$ cat src/rtl/gpio_loopback_seq.sv
`default_nettype none
// +-----------------------------------------------------------------------------
// | gpio_loopback_seq : Wishbone master running a walking-one/zero GPIO loopback test
// | Revision 1.0
// +-----------------------------------------------------------------------------
module gpio_loopback_seq #(
   parameter int WORDS   = 3,
   parameter int TIMEOUT = 255
) (
   input  logic        wb_clk_i,
   input  logic        wb_rst_i,
   input  logic        start_i,
   input  logic        invert_i,
   input  logic        abort_i,
   output logic        busy_o,
   output logic        done_o,
   output logic        pass_o,
   output logic [1:0]  err_code_o,
   output logic [7:0]  fail_bit_o,
   output logic [15:0] fail_dat_o,
   output logic        wbm_cyc_o,
   output logic        wbm_stb_o,
   output logic        wbm_we_o,
   output logic [1:0]  wbm_sel_o,
   output logic [31:0] wbm_adr_o,
   output logic [15:0] wbm_dat_o,
   input  logic [15:0] wbm_dat_i,
   input  logic        wbm_ack_i
);

   typedef enum logic [2:0] {
      IDLE   = 3'd0,
      OE_ON  = 3'd1,
      WR_OUT = 3'd2,
      RD_IN  = 3'd3,
      CHECK  = 3'd4,
      OE_OFF = 3'd5,
      FINISH = 3'd6
   } state_t;

   localparam logic [3:0]  C_LAST_W   = 4'(WORDS - 1);
   localparam logic [7:0]  C_TMO_LAST = 8'(TIMEOUT - 1);
   localparam logic [31:0] C_OUT_BASE = 32'h0000_0020;
   localparam logic [31:0] C_OE_BASE  = 32'h0000_0040;

   localparam logic [1:0] C_ERR_NONE  = 2'd0;
   localparam logic [1:0] C_ERR_MISM  = 2'd1;
   localparam logic [1:0] C_ERR_TMO   = 2'd2;
   localparam logic [1:0] C_ERR_ABORT = 2'd3;

   state_t      state_q, state_d;
   logic [3:0]  w_q, w_d;
   logic [3:0]  k_q, k_d;
   logic        inv_q, inv_d;
   logic        abort_q, abort_d;
   logic        cyc_q, cyc_d;
   logic        we_q, we_d;
   logic [31:0] adr_q, adr_d;
   logic [15:0] dat_q, dat_d;
   logic [7:0]  tmo_q, tmo_d;
   logic [15:0] rdat_q, rdat_d;
   logic        pass_q, pass_d;
   logic [1:0]  err_q, err_d;
   logic [7:0]  fbit_q, fbit_d;
   logic [15:0] fdat_q, fdat_d;
   logic [1:0]  sel_q;

   logic [15:0] w_pat;
   logic [31:0] w_off;
   logic        w_in_run;
   logic        w_abort;
   logic        w_bus_we;
   logic [31:0] w_bus_adr;
   logic [15:0] w_bus_dat;

   assign w_pat    = (16'h0001 << k_q) ^ {16{inv_q}};
   assign w_off    = {27'd0, w_q, 1'b0};
   assign w_in_run = (state_q == OE_ON) || (state_q == WR_OUT) ||
                     (state_q == RD_IN) || (state_q == CHECK);
   assign w_abort  = abort_i | abort_q;

   always_comb begin
      w_bus_we  = 1'b1;
      w_bus_adr = C_OE_BASE + w_off;
      w_bus_dat = 16'h0000;
      case (state_q)
         OE_ON:   w_bus_dat = 16'hFFFF;
         WR_OUT: begin
            w_bus_adr = C_OUT_BASE + w_off;
            w_bus_dat = w_pat;
         end
         RD_IN: begin
            w_bus_we  = 1'b0;
            w_bus_adr = w_off;
         end
         default: ;
      endcase
   end

   always_comb begin
      state_d = state_q;
      w_d     = w_q;
      k_d     = k_q;
      inv_d   = inv_q;
      abort_d = abort_q;
      cyc_d   = cyc_q;
      we_d    = we_q;
      adr_d   = adr_q;
      dat_d   = dat_q;
      tmo_d   = tmo_q;
      rdat_d  = rdat_q;
      pass_d  = pass_q;
      err_d   = err_q;
      fbit_d  = fbit_q;
      fdat_d  = fdat_q;

      if (w_in_run && abort_i) abort_d = 1'b1;
      if (cyc_q) tmo_d = tmo_q + 8'd1;

      case (state_q)
         IDLE: begin
            if (start_i) begin
               pass_d  = 1'b0;
               err_d   = C_ERR_NONE;
               fbit_d  = 8'd0;
               fdat_d  = 16'd0;
               inv_d   = invert_i;
               w_d     = 4'd0;
               k_d     = 4'd0;
               abort_d = 1'b0;
               state_d = OE_ON;
            end
         end

         CHECK: begin
            // A mismatch found this cycle outranks an abort arriving alongside it.
            if (rdat_q != w_pat) begin
               err_d   = C_ERR_MISM;
               fbit_d  = {w_q, k_q};
               fdat_d  = rdat_q;
               w_d     = 4'd0;
               abort_d = 1'b0;
               state_d = OE_OFF;
            end else if (w_abort) begin
               if (err_q == C_ERR_NONE) err_d = C_ERR_ABORT;
               w_d     = 4'd0;
               abort_d = 1'b0;
               state_d = OE_OFF;
            end else if (k_q == 4'd15) begin
               k_d = 4'd0;
               if (w_q == C_LAST_W) begin
                  w_d     = 4'd0;
                  state_d = OE_OFF;
               end else begin
                  w_d     = w_q + 4'd1;
                  state_d = WR_OUT;
               end
            end else begin
               k_d     = k_q + 4'd1;
               state_d = WR_OUT;
            end
         end

         FINISH: begin
            abort_d = 1'b0;
            state_d = IDLE;
         end

         default: begin
            if (!cyc_q) begin
               if (w_in_run && w_abort) begin
                  if (err_q == C_ERR_NONE) err_d = C_ERR_ABORT;
                  w_d     = 4'd0;
                  abort_d = 1'b0;
                  state_d = OE_OFF;
               end else begin
                  cyc_d = 1'b1;
                  we_d  = w_bus_we;
                  adr_d = w_bus_adr;
                  dat_d = w_bus_dat;
                  tmo_d = 8'd0;
               end
            end else if (wbm_ack_i) begin
               cyc_d = 1'b0;
               if (state_q == RD_IN) rdat_d = wbm_dat_i;
               if (w_in_run && w_abort) begin
                  if (err_q == C_ERR_NONE) err_d = C_ERR_ABORT;
                  w_d     = 4'd0;
                  abort_d = 1'b0;
                  state_d = OE_OFF;
               end else begin
                  case (state_q)
                     OE_ON: begin
                        if (w_q == C_LAST_W) begin
                           w_d     = 4'd0;
                           state_d = WR_OUT;
                        end else begin
                           w_d = w_q + 4'd1;
                        end
                     end
                     WR_OUT:  state_d = RD_IN;
                     RD_IN:   state_d = CHECK;
                     default: begin
                        if (w_q == C_LAST_W) begin
                           pass_d  = (err_q == C_ERR_NONE);
                           state_d = FINISH;
                        end else begin
                           w_d = w_q + 4'd1;
                        end
                     end
                  endcase
               end
            end else if (tmo_q == C_TMO_LAST) begin
               // Dead slave: output-enable cleanup would only time out again.
               cyc_d   = 1'b0;
               err_d   = C_ERR_TMO;
               pass_d  = 1'b0;
               state_d = FINISH;
            end
         end
      endcase
   end

   always_ff @(posedge wb_clk_i) begin
      if (wb_rst_i) begin
         state_q <= IDLE;
         w_q     <= 4'd0;
         k_q     <= 4'd0;
         inv_q   <= 1'b0;
         abort_q <= 1'b0;
         cyc_q   <= 1'b0;
         we_q    <= 1'b0;
         adr_q   <= 32'd0;
         dat_q   <= 16'd0;
         tmo_q   <= 8'd0;
         rdat_q  <= 16'd0;
         pass_q  <= 1'b0;
         err_q   <= C_ERR_NONE;
         fbit_q  <= 8'd0;
         fdat_q  <= 16'd0;
         sel_q   <= 2'b00;
      end else begin
         state_q <= state_d;
         w_q     <= w_d;
         k_q     <= k_d;
         inv_q   <= inv_d;
         abort_q <= abort_d;
         cyc_q   <= cyc_d;
         we_q    <= we_d;
         adr_q   <= adr_d;
         dat_q   <= dat_d;
         tmo_q   <= tmo_d;
         rdat_q  <= rdat_d;
         pass_q  <= pass_d;
         err_q   <= err_d;
         fbit_q  <= fbit_d;
         fdat_q  <= fdat_d;
         sel_q   <= 2'b11;
      end
   end

   assign busy_o     = (state_q != IDLE);
   assign done_o     = (state_q == FINISH);
   assign pass_o     = pass_q;
   assign err_code_o = err_q;
   assign fail_bit_o = fbit_q;
   assign fail_dat_o = fdat_q;
   assign wbm_cyc_o  = cyc_q;
   assign wbm_stb_o  = cyc_q;
   assign wbm_we_o   = we_q;
   assign wbm_sel_o  = sel_q;
   assign wbm_adr_o  = adr_q;
   assign wbm_dat_o  = dat_q;

endmodule
`default_nettype wire

$ cat config.mk
export PLATFORM = asap7
export DESIGN_NAME = gpio_loopback_seq
export DESIGN_NICKNAME = d
export VERILOG_FILES = /design/src/rtl/gpio_loopback_seq.sv
export SDC_FILE = /design/constraint.sdc
export NUM_CORES = 1
export LEC_CHECK = 0
export CAP_MARGIN = 20
export CORE_MARGIN = 1.5
export CORE_UTILIZATION = 55
export CORNER = BC
export CTS_BUF_LIST = BUFx2_ASAP7_75t_R BUFx4_ASAP7_75t_R BUFx8_ASAP7_75t_R
export CTS_CLUSTER_DIAMETER = 8
export DETAILED_ROUTE_END_ITERATION = 10
export DONT_BUFFER_PORTS = 1
export GPL_TIMING_DRIVEN = 1
export HOLD_SLACK_MARGIN = 5.0
export PLACE_DENSITY = 0.79
export SYNTH_ARGS = -nofsm -noshare
export SYNTH_HDL_FRONTEND = slang
export SYNTH_SLANG_ARGS = --single-unit
$ cat constraint.sdc
# times in ps, capacitances in fF
create_clock -name wb_clk_i -period 290 [get_ports wb_clk_i]
set_clock_uncertainty 10 [all_clocks]
set_input_delay 43.5 -clock wb_clk_i [delete_from_list [all_inputs] [get_ports wb_clk_i]]
set_output_delay 43.5 -clock wb_clk_i [all_outputs]
set_load 3 [all_outputs]
==> results of run 1 <==
[state kept, by name, summed over array words and instances (netlist names), 2 cells and up]
name	flops
err_code_o	2
fail_bit_o	8
fail_dat_o	16
k_q	4
rdat_q	16
state_q	3
tmo_q	8
w_q	4
wbm_adr_o	6
wbm_dat_o	16
[critical path: cells and delay by family (launching register included)]
kind	cells	cell delay, ps
DFF	1	49
AOI/OAI and AO/OA	4	86
buffers and inverters	2	40
xor gates and xnor gates	1	17
and+or+nand+nor	3	73
[power by group through the flow]
stage | Sequential, mW | Combinational, mW | Clock, mW
floorplan | 0.610 | 0.832 | 0
global placement | 0.630 | 0.845 | 0
detailed placement | 0.632 | 0.853 | 0
CTS | 0.612 | 0.874 | 0.257
global route | 0.615 | 0.981 | 0.272
finish | 0.612 | 0.944 | 0.255
[stage by stage]
step	total power, mW	cells
global route	1.87	776
detailed placement	1.48	713
finish	1.81	776
floorplan	1.44	664
CTS	1.74	767
global placement	1.48	713
[final cells by class]
type,count,area (um2)
clock buffers,11,1.06
clock inverters,5,0.379
fillers,700,56.4
inverters,81,3.59
multi-input cells,396,44.0
flip-flops and latches,89,26.0
well taps,88,2.57
tie cells,26,1.14
repair buffers,80,7.30
[cells in the final DEF (no fill, tap or decap), types with 20 or more instances in the layout]
cell type / netlist / layout
OA211x2: 33 / 33
XNOR2x2: 20 / 20
BUFx2: 57 / 41
INVx1: 78 / 78
AND3x1: 22 / 21
TIELOx1: 1 / 26
BUFx3: 5 / 28
AOI21x1: 42 / 42
NAND2x2: 21 / 21
OR3x1: 41 / 41
NAND2x1: 40 / 40
AO21x1: 37 / 37
DFFHQNx1: 89 / 89
[cell families after synthesis]
group / share of synthesized area [%]
simple gates: 24.5
compound gates: 23.6
buf+inv: 12.5
flops: 32.6
xor+xnor: 6.69
other cells: 0.0549
[layer usage]
metal | part of all wire, % | wire length [um] | global-route usage (%) | vias to the layer above
M6 | 0.12 | 2 | 0 | 0
M5 | 4.1 | 69 | 2.68 | 2
M4 | 12 | 197 | 3.05 | 87
M7 | 0 | 0 | 0 | -
M3 | 51 | 860 | 18.5 | 447
M2 | 33 | 569 | 18.4 | 3053
M1 | - | - | - | 2197
[worst max-delay path by stage]
stage                             start                     endpoint  slack [ps]  depth (start not counted)
finish              k_q[1]$_SDFFE_PP0P_          w_q[1]$_SDFFE_PP0P_           4                         10
floorplan           k_q[1]$_SDFFE_PP0P_          k_q[2]$_SDFFE_PP0P_           2                          9
global route        k_q[1]$_SDFFE_PP0P_   fail_dat_o[6]$_SDFFE_PP0P_         0.8                         10
global placement    k_q[2]$_SDFFE_PP0P_          w_q[1]$_SDFFE_PP0P_           8                         10
CTS                 k_q[1]$_SDFFE_PP0P_  fail_dat_o[14]$_SDFFE_PP0P_           2                         10
detailed placement  k_q[2]$_SDFFE_PP0P_          w_q[1]$_SDFFE_PP0P_           7                         10
[timing repair]
item	in CTS	in global routing
gates resized for setup	0	20
hold endpoints to repair	50	1
hold buffers	38	1
endpoints found under the setup margin	0	26
setup buffers	0	3
==> metrics.yaml, run 1 <==
status:
  status: "finished clean"
timing:
  final_critical_path_setup_slack_ps: 3.59
  setup_violations: 0
  holdWs_ps: 9.99
  max_freq_mhz: 3490
  slew_headroom_pct: 52.8
  grt_setup_unrepaired: "true"
  timing_worst_slew_pin_value_ps: 151
  timing.final.crit_share_pct: 98.8
  finalMaxSlewViolations: 0
  timing.setup.tns_ps: 0
  timing.final.crit_period_ps: 286
  report.final.hold_viol_count: 0
cts:
  h-tree-depth: 3
  clock-root-buffer: "BUFx4"
  cts_inserted_buffers: 9
  cts-root-to-sink-buffers: 2
  worst_setup_hold_path_clk_slew_ps: 20
  clock_latency_ps: 50
  cts.sinks: 89
  tritoncts: "done"
critical_path:
  critPathLaunchType: "flop"
  timing_worst_setup_path_type: "flop to flop"
  crit_chain: "BUFx6f -> AND2x2 -> AND3x2 -> XOR2x1 -> AND5x1 -> OA211x2 -> BUFx3 -> AO21x1 -> AO22x1 -> OA21x2"
  worstReg2RegStart: "k_q[1]$_SDFFE_PP0P_"
  cp.arrival_ps: 318
  critPathMaxFanout: 7
  ff2ff_setup_slack_ps: 4
  largest_stage_delay_worst_path_ps: 49
  r2r-end: "w_q[1]$_SDFFE_PP0P_"
  timing.reg2reg.worst_path_depth: 10
  cp_data_required_time_ps: 322
  worstSetupEndpointType: "flop"
  cp_slowest_cell: "DFFHQNx1"
power_and_ir_drop:
  total_switching_power_mw: 0.753
  peak_vdd_ir_mv: 5.66
  power-per-cell-area_mw_per_mm2: 21100
  sequentialPowerShare_pct: 33.8
  switching_share_pct: 41.6
  power_report.internal_total_mw: 1.06
  clock_power_share_pct: 14.1
  p_leak_nw: 57.1
  combinationalPowerShare_pct: 52.1
place:
  standard_cell_area_after_detailed_placement_um2: 80.3
  gp_congestion: 0.569
  dp.final_hpwl_um: 1240
  port_buffers: 0
  place_worst_setup_slack_ps: 6.54
synth:
  post_synth_main_area_contributors: "DFFHQNx1 (33%), AOI21x1 (6.1%), BUFx2 (5.2%)"
  post-synth-top-count-cell: "DFFHQNx1"
  post_synth_inst_count: 639
  synth_top_area_share_pct: 32.6
  yosys_register_bits: 89
  async_reset_ff_share_pct: 0
  post_synth_instance_area_um2: 79.7
  ys_flop_type: "DFFHQNx1"
  synth_area_per_cell_um2: 0.125
  post_synth_num_cell_types: 46
  synth.cells.most_frequent: "DFFHQNx1 (89), INVx1 (78), BUFx2 (57), AOI21x1 (42), OR3x1 (41)"
  yosysWarningCount: 1
  synth.largest_area_cell: "DFFHQNx1"
  yosysSeqAreaShare_pct: 32.6
route:
  drtIter0Drc: 155
  drc_violations_left: 0
  ant_nets: 0
  wirelength_routed_um: 1700
  post_drt_wl_per_cell_um: 2.19
  vias: 5786
  viasPerCell: 7.46
  drt_pre_antenna_iters: 4
cells_and_area:
  areaGrowthSynthToFinish_pct: 7.88
  final_layout_size_suffix_gt1_share_pct: 34.9
  fin_area_um2: 86.0
  antenna_cells: 0
  final_core_util_pct: 60.4
  design.final.nets: 705
die:
  core_um2: 142
  die_area_um2: 226
  initial_core_util_pct: 56.0
  floorplan.io_pins: 104
  chipWidth_um: 15.0
  row_count: 44
  die_height_um: 15.0
grt:
  grt-ovfl-total: 0
  grt.total_usage_pct: 8.82
  grt_pass1_wl_um: 2620
  number_of_global_route_vias_before_repair: 5299
  grt_start_max_net_pins: 33
hold_path:
  min_path_type: "primary input to flop"
  timing.hold.worst_path_depth: 3
  min_from: "start_i"
  hold-path-endpoint: "abort_q$_SDFF_PP0_"
job:
  drv_cap: 0
(Power assumes the default switching activity.)
==> run 2, diff against run 1 <==
--- a/config.mk
+++ b/config.mk
@@ -7,7 +7,7 @@
 export LEC_CHECK = 0
 export CAP_MARGIN = 20
 export CORE_MARGIN = 1.5
-export CORE_UTILIZATION = 55
+export CORE_UTILIZATION = 35
 export CORNER = BC
 export CTS_BUF_LIST = BUFx2_ASAP7_75t_R BUFx4_ASAP7_75t_R BUFx8_ASAP7_75t_R
 export CTS_CLUSTER_DIAMETER = 8
@@ -15,7 +15,8 @@
 export DONT_BUFFER_PORTS = 1
 export GPL_TIMING_DRIVEN = 1
 export HOLD_SLACK_MARGIN = 5.0
-export PLACE_DENSITY = 0.79
+export PLACE_DENSITY = 0.56
 export SYNTH_ARGS = -nofsm -noshare
 export SYNTH_HDL_FRONTEND = slang
 export SYNTH_SLANG_ARGS = --single-unit
+export TNS_END_PERCENT = 50
==> run 2 against run 1 <==
  * Maximum frequency shrank 0.51%
  * Clock power grew 5%
  * Power grew 0.47%
  * Global-route usage shrank 2.2 points
  * Die area grew 45%
  * Routed wire length grew 7.6%
  * Sequential share of layout area shrank 0.23 points
  * Worst setup slack lost 1.5 ps
  * Critical path depth is the same
  * Core utilization shrank 22 points
==> metrics.yaml, run 2 (synthesis results as in run 1) <==
status:
  status: "finished clean"
route:
  drtIter0Drc: 126  # -19%
  ant_nets: 0  # unchanged
  dr_wl_m3_um: 885  # +2.9%
  drc_violations_left: 0  # unchanged
  vias: 5667  # -2.1%
  top_metal_layer_carrying_routed_signals: "M5"
  drt_pre_antenna_iters: 2  # -2
  route.layer.m2.wl_um: 675  # +19%
  wirelength_routed_um: 1830  # +7.6%
  post_drt_wl_per_cell_um: 2.29  # +4.8%
  viasPerCell: 7.11  # -4.6%
  m4RoutedLength_um: 205  # +4.1%
timing:
  finalMaxSlewViolations: 0  # unchanged
  timing_worst_slew_pin_value_ps: 181  # +30.1 ps
  max_freq_mhz: 3470  # -0.51%
  grt_setup_unrepaired: "true"
  final_critical_path_setup_slack_ps: 2.12  # -1.47 ps
  timing.final.crit_period_ps: 288  # +1.47 ps
  slew_headroom_pct: 43.4  # -9.4 points
  timing.final.crit_share_pct: 99.3  # +0.51 points
  report.final.hold_viol_count: 0  # unchanged
  setup_violations: 0  # unchanged
grt:
  grt_start_max_net_pins: 33  # unchanged
  grt_pass1_wl_um: 2750  # +5.0%
  grt.total_usage_pct: 6.61  # -2.2 points
  grt-ovfl-total: 0  # unchanged
  number_of_global_route_vias_before_repair: 5163  # -2.6%
hold_path:
  min_from: "wbm_ack_i"
  min_path_type: "primary input to flop"
cts:
  cts_inserted_buffers: 9  # unchanged
  clock-root-buffer: "BUFx4"
  clock_latency_ps: 50  # about the same
  cts-root-to-sink-buffers: 2  # unchanged
  worst_setup_hold_path_clk_slew_ps: 21  # about the same
  tritoncts: "done"
  h-tree-depth: 3  # unchanged
  cts.sinks: 89  # unchanged
power_and_ir_drop:
  p_leak_nw: 57.0  # -0.13%
  total_switching_power_mw: 0.772  # +2.5%
  sequentialPowerShare_pct: 33.6  # -0.2 points
  power-per-cell-area_mw_per_mm2: 21000  # -0.31%
  peak_vdd_ir_mv: 5.30  # -6.3%
  power_report.internal_total_mw: 1.05  # -1.0%
  finalPower_mw: 1.82  # +0.47%
  clock_power_share_pct: 14.7  # +0.6 points
  combinationalPowerShare_pct: 51.7  # -0.4 points
  switching_share_pct: 42.4  # +0.86 points
critical_path:
  largest_stage_delay_worst_path_ps: 47  # -2 ps
  cp_data_required_time_ps: 317  # -5 ps
  critPathMaxFanout: 7  # unchanged
  worstSetupEndpointType: "flop"
  crit_chain: "BUFx6f -> OR4x2 -> XOR2x2 -> AND4x1 -> OA22x2 -> AND3x4 -> AO31x2 -> BUFx4f -> NAND2x1 -> AOI21x1"
  cp.arrival_ps: 315  # -3 ps
  critPathLaunchType: "flop"
  crit_family: "simple AND/OR/NAND/NOR gates"
  cp_num_buf_inv: 2  # unchanged
  timing_worst_setup_path_type: "flop to flop"
  cp_slowest_cell: "DFFHQNx1"
  critPathLaunch: "k_q[2]$_SDFFE_PP0P_"
  worstReg2RegStart: "k_q[2]$_SDFFE_PP0P_"
place:
  port_buffers: 0  # unchanged
  gp_congestion: 0.557  # -2.2%
  dp.final_hpwl_um: 1350  # +8.8%
  place_worst_setup_slack_ps: 4.16  # -2.38 ps
  dp.cells: 735  # +3.1%
  standard_cell_area_after_detailed_placement_um2: 81.0  # +0.87%
die:
  chipWidth_um: 18.1  # +20%
  die_height_um: 18.1  # +20%
  row_count: 55  # +25%
  core_um2: 224  # +57%
  die_area_um2: 327  # +45%
  initial_core_util_pct: 35.6  # -20 points
  floorplan.io_pins: 104  # unchanged
cells_and_area:
  areaGrowthSynthToFinish_pct: 8.72
  final_core_util_pct: 38.7  # -22 points
  design.final.nets: 704  # -0.14%
  final_layout_size_suffix_gt1_share_pct: 35.1  # +0.20 points
  mostFrequentLayoutCells: "DFFHQNx1 (89), INVx1 (78), AOI21x1 (42), BUFx2 (42), OR3x1 (41)"
  antenna_cells: 0  # unchanged
  leading_cell_type_in_the_layout_fill_and_taps_excluded: "DFFHQNx1"
  final-instance-count-excl-fill: 797  # +2.7%
  fin_area_um2: 86.7  # +0.78%
job:
  drv_cap: 0  # unchanged
run 2: power groups by stage:
stage          Combinational, mW  Sequential (mW)  Clock [mW]
2_1_floorplan              0.832            0.610           0
3_3_place_gp               0.863            0.631           0
3_5_place_dp               0.868            0.632           0
4_1_cts                    0.888            0.612       0.270
5_1_grt                    0.980            0.616       0.285
6_report                   0.941            0.612       0.267
run 2: path summary, 6_finish.rpt:
kind	endpoint	slack [ps]	cells past startpoint
worst max register to register	fail_bit_o[6]$_SDFFE_PP0P_	2	10
worst min register to register	wbm_dat_o[9]$_SDFFE_PP0P_	26	1
worst max-delay path	fail_bit_o[6]$_SDFFE_PP0P_	2	10
worst min-delay path	pass_o$_SDFFE_PP0P_	12	2
run 2: per-layer routing:
layer | vias to the layer above | global-route usage [%]
M3 | 373 | 13.2
M2 | 3031 | 14.1
M1 | 2193 | -
M4 | 70 | 3.25
M6 | 0 | 0
M7 | - | 0
M5 | 0 | 1.68
run 2: layout make-up:
cell class / instances / area, um2
clock inverters: 6 / 0.525
fillers: 1076 / 137
tie cells: 26 / 1.14
well taps: 110 / 3.21
repair buffers: 79 / 7.10
flip-flops and latches: 89 / 26.0
multi-input cells: 396 / 44.2
inverters: 81 / 3.59
clock buffers: 10 / 0.991
run 2: per-stage QoR:
step | hold WS [ps] | TNS [ps]
after floorplan | 24.4 | 0
after global placement | 25.3 | 0
after detailed placement | 25.8 | 0
after CTS | 5.28 | 0
after global routing | 8.88 | -6.94
final | 12.2 | 0
run 2: timing repair:
item                                   CTS  global route
setup buffers                            0             1
hold buffers                            39             1
endpoints found under the hold margin   50             1
setup endpoints to repair                0            23
resized for setup                        0            18
==> run 3, diff against run 2 <==
--- a/config.mk
+++ b/config.mk
@@ -15,7 +15,9 @@
 export DONT_BUFFER_PORTS = 1
 export GPL_TIMING_DRIVEN = 1
 export HOLD_SLACK_MARGIN = 5.0
+export MAX_ROUTING_LAYER = M5
 export PLACE_DENSITY = 0.56
+export SLEW_MARGIN = 20
 export SYNTH_ARGS = -nofsm -noshare
 export SYNTH_HDL_FRONTEND = slang
 export SYNTH_SLANG_ARGS = --single-unit
==> constraint.sdc (replaced) <==
# times in ps, capacitances in fF
create_clock -name wb_clk_i -period 238 [get_ports wb_clk_i]
set_clock_uncertainty 10 [all_clocks]
set_input_delay 35.7 -clock wb_clk_i [delete_from_list [all_inputs] [get_ports wb_clk_i]]
set_output_delay 35.7 -clock wb_clk_i [all_outputs]
set_load 3 [all_outputs]
==> run 3 against run 2 <==
  * The flow now finishes with violations (hold timing, setup timing)
  * Flip-flop and latch count is the same
  * Combinational power grew 41%
  * Critical path type unchanged
  * Cell area rose by 9.9%
  * Core utilization increased by 3.8 points
  * Critical path depth stayed put
  * Final cell count up 11%
==> metrics.yaml, run 3 (synthesis results as in run 1) <==
status:
  status: "complete, but fails checks"
  failed_checks: "hold timing, setup timing"
cells_and_area:
  mostFrequentLayoutCells: "DFFHQNx1 (89), BUFx3 (87), INVx1 (76)"
  leading_cell_type_in_the_layout_fill_and_taps_excluded: "DFFHQNx1"
  final_core_util_pct: 42.6  # +3.8 points
  final_layout_size_suffix_gt1_share_pct: 43.6  # +8.5 points
  design.final.nets: 795  # +13%
  final.fill_count: 1139  # +5.9%
  areaGrowthSynthToFinish_pct: 19.4
  fin_area_um2: 95.2  # +9.9%
  antenna_cells: 0  # unchanged
critical_path:
  timing_worst_setup_path_type: "flop to flop"
  critPathMaxFanout: 9  # +2
  cp_slowest_cell: "DFFHQNx1"
  largest_stage_delay_worst_path_ps: 45  # -2 ps
  cp_data_required_time_ps: 265  # -53 ps
  critical-path-top-cell-by-count: "BUFx6f"
  crit_family: "simple AND/OR/NAND/NOR gates"
  worstSetupEndpointType: "flop"
  critPathLaunchType: "flop"
  cp.arrival_ps: 309  # -6 ps
  worstReg2RegStart: "k_q[3]$_SDFFE_PP0P_"
  cp_num_buf_inv: 2  # unchanged
  crit_chain: "BUFx6f -> OR4x2 -> XOR2x2 -> AOI211x1 -> OA22x2 -> AND3x4 -> AO31x2 -> BUFx6f -> OR3x1 -> AOI21x1"
  critPathLaunch: "k_q[3]$_SDFFE_PP0P_"
timing:
  report.final.hold_viol_count: 29  # +29
  timing_worst_slew_pin_value_ps: 61.9  # -119 ps
  finalMaxSlewViolations: 0  # unchanged
  timing.final.crit_period_ps: 282  # -5.85 ps
  max_freq_mhz: 3550  # +2.1%
  timing.setup.tns_ps: -1461  # -1461 ps
  final_critical_path_setup_slack_ps: -44.0  # -46.2 ps
  setup_violations: 37  # +37
  holdWs_ps: -26.9  # -39.1 ps
  slew_headroom_pct: 80.7  # +37 points
  grt_setup_unrepaired: "true"
  timing.final.crit_share_pct: 119  # +19 points
power_and_ir_drop:
  finalPower_mw: 2.39  # +31%
  p_leak_nw: 67.9  # +19%
  peak_vdd_ir_mv: 7.06  # +33%
  power-per-cell-area_mw_per_mm2: 25100  # +19%
job:
  drv_cap: 0  # unchanged
route:
  drtIter0Drc: 102  # -19%
  drt_pre_antenna_iters: 4  # +2
  post_drt_wl_per_cell_um: 2.10  # -8.6%
  drc_violations_left: 0  # unchanged
  ant_nets: 0  # unchanged
  wirelength_routed_um: 1860  # +1.7%
  viasPerCell: 6.78  # -4.7%
  vias: 6011  # +6.1%
cts:
  cts.sinks: 89  # unchanged
  worst_setup_hold_path_clk_slew_ps: 21  # about the same
  clock-root-buffer: "BUFx4"
  tritoncts: "done"
  h-tree-depth: 3  # unchanged
  clock_latency_ps: 50  # about the same
  cts-root-to-sink-buffers: 2  # unchanged
  cts_inserted_buffers: 9  # unchanged
die:
  chipWidth_um: 18.1  # unchanged
  initial_core_util_pct: 35.6  # unchanged
  die_height_um: 18.1  # unchanged
  die_area_um2: 327  # unchanged
  floorplan.io_pins: 104  # unchanged
  core_um2: 224  # unchanged
  row_count: 55  # unchanged
grt:
  grt-ovfl-total: 0  # unchanged
  m2_usage_pct: 15.2  # +1.1 points
  globalRoute.busiestLayer: "M2"
  grt.total_usage_pct: 8.94  # +2.3 points
  grt_use_m3_pct: 13.9  # +0.65 points
  grt_start_max_net_pins: 36  # +9.1%
  number_of_global_route_vias_before_repair: 5647  # +9.4%
  grt_use_m4_pct: 2.52  # -0.73 points
  grt_pass1_wl_um: 2870  # +4.4%
place:
  standard_cell_area_after_detailed_placement_um2: 87.3  # +7.8%
  dp.final_hpwl_um: 1390  # +3.2%
  gp_congestion: 0.593  # +6.5%
  port_buffers: 0  # unchanged
hold_path:
  min_path_type: "primary input to flop"
  min_from: "wb_rst_i"
[run 3: cell types whose count changed in the layout (fill, tap and decap cells not counted), sizes merged]
cell,delta
INV,-2
BUF,+92
[run 3: timing repair]
item | CTS | global route
cloned | 7 | 1
pin swaps | 40 | 6
hold endpoints to repair | 50 | 44
resized for setup | 23 | 15
hold buffers | 44 | 14
setup endpoints to repair | 37 | 58
setup buffers | 1 | 2
[run 3: path summary, 6_finish.rpt]
kind / cells past startpoint / slack [ps] / end
max: 10 / -44 / fail_bit_o[2]$_SDFFE_PP0P_
min: 1 / -27 / fail_bit_o[6]$_SDFFE_PP0P_
max reg2reg: 10 / -44 / fail_bit_o[2]$_SDFFE_PP0P_
min reg2reg: 1 / 26 / wbm_dat_o[9]$_SDFFE_PP0P_
[run 3: stage by stage]
step	std cells	setup WS, ps
final	887	-44.0
after global routing	887	-51.5
after CTS	870	-40.5
after detailed placement	803	-42.6
after global placement	803	-39.4
after floorplan	664	-46.1
[run 3: final cells by class]
| cell class | instances | area (um2) | area share [%] |
|---|---|---|---|
| clock inverters | 4 | 0.350 | 0.368 |
| flip-flops and latches | 89 | 26.0 | 27.3 |
| tie cells | 26 | 1.14 | 1.19 |
| multi-input cells | 396 | 44.5 | 46.7 |
| inverters | 81 | 3.65 | 3.83 |
| repair buffers | 170 | 15.3 | 16.0 |
| clock buffers | 11 | 1.17 | 1.23 |
| well taps | 110 | 3.21 | 3.37 |
[run 3: where the power goes]
group / switching, mW / leakage, nW / internal (mW) / total, mW
registers: 0.0521 / 14.6 / 0.682 / 0.735
logic: 0.709 / 52.1 / 0.617 / 1.33
clock network: 0.202 / 1.14 / 0.126 / 0.328
[run 3: worst register-to-register path: stages (launching register included)]
cell      delay (ps)
DFFHQNx1          45
BUFx6f            20
OR4x2             35
XOR2x2            27
AOI211x1           8
OA22x2            24
AND3x4            22
AO31x2            27
BUFx6f            21
OR3x1             23
AOI21x1            9
[run 3: per-layer routing]
| layer | wire length [um] | part of all wire, % |
|---|---|---|
| M2 | 709 | 38 |
| M3 | 916 | 49 |
| M4 | 173 | 9.3 |
| M5 | 59 | 3.2 |
| M6 | 0 | 0 |
| M7 | 0 | 0 |
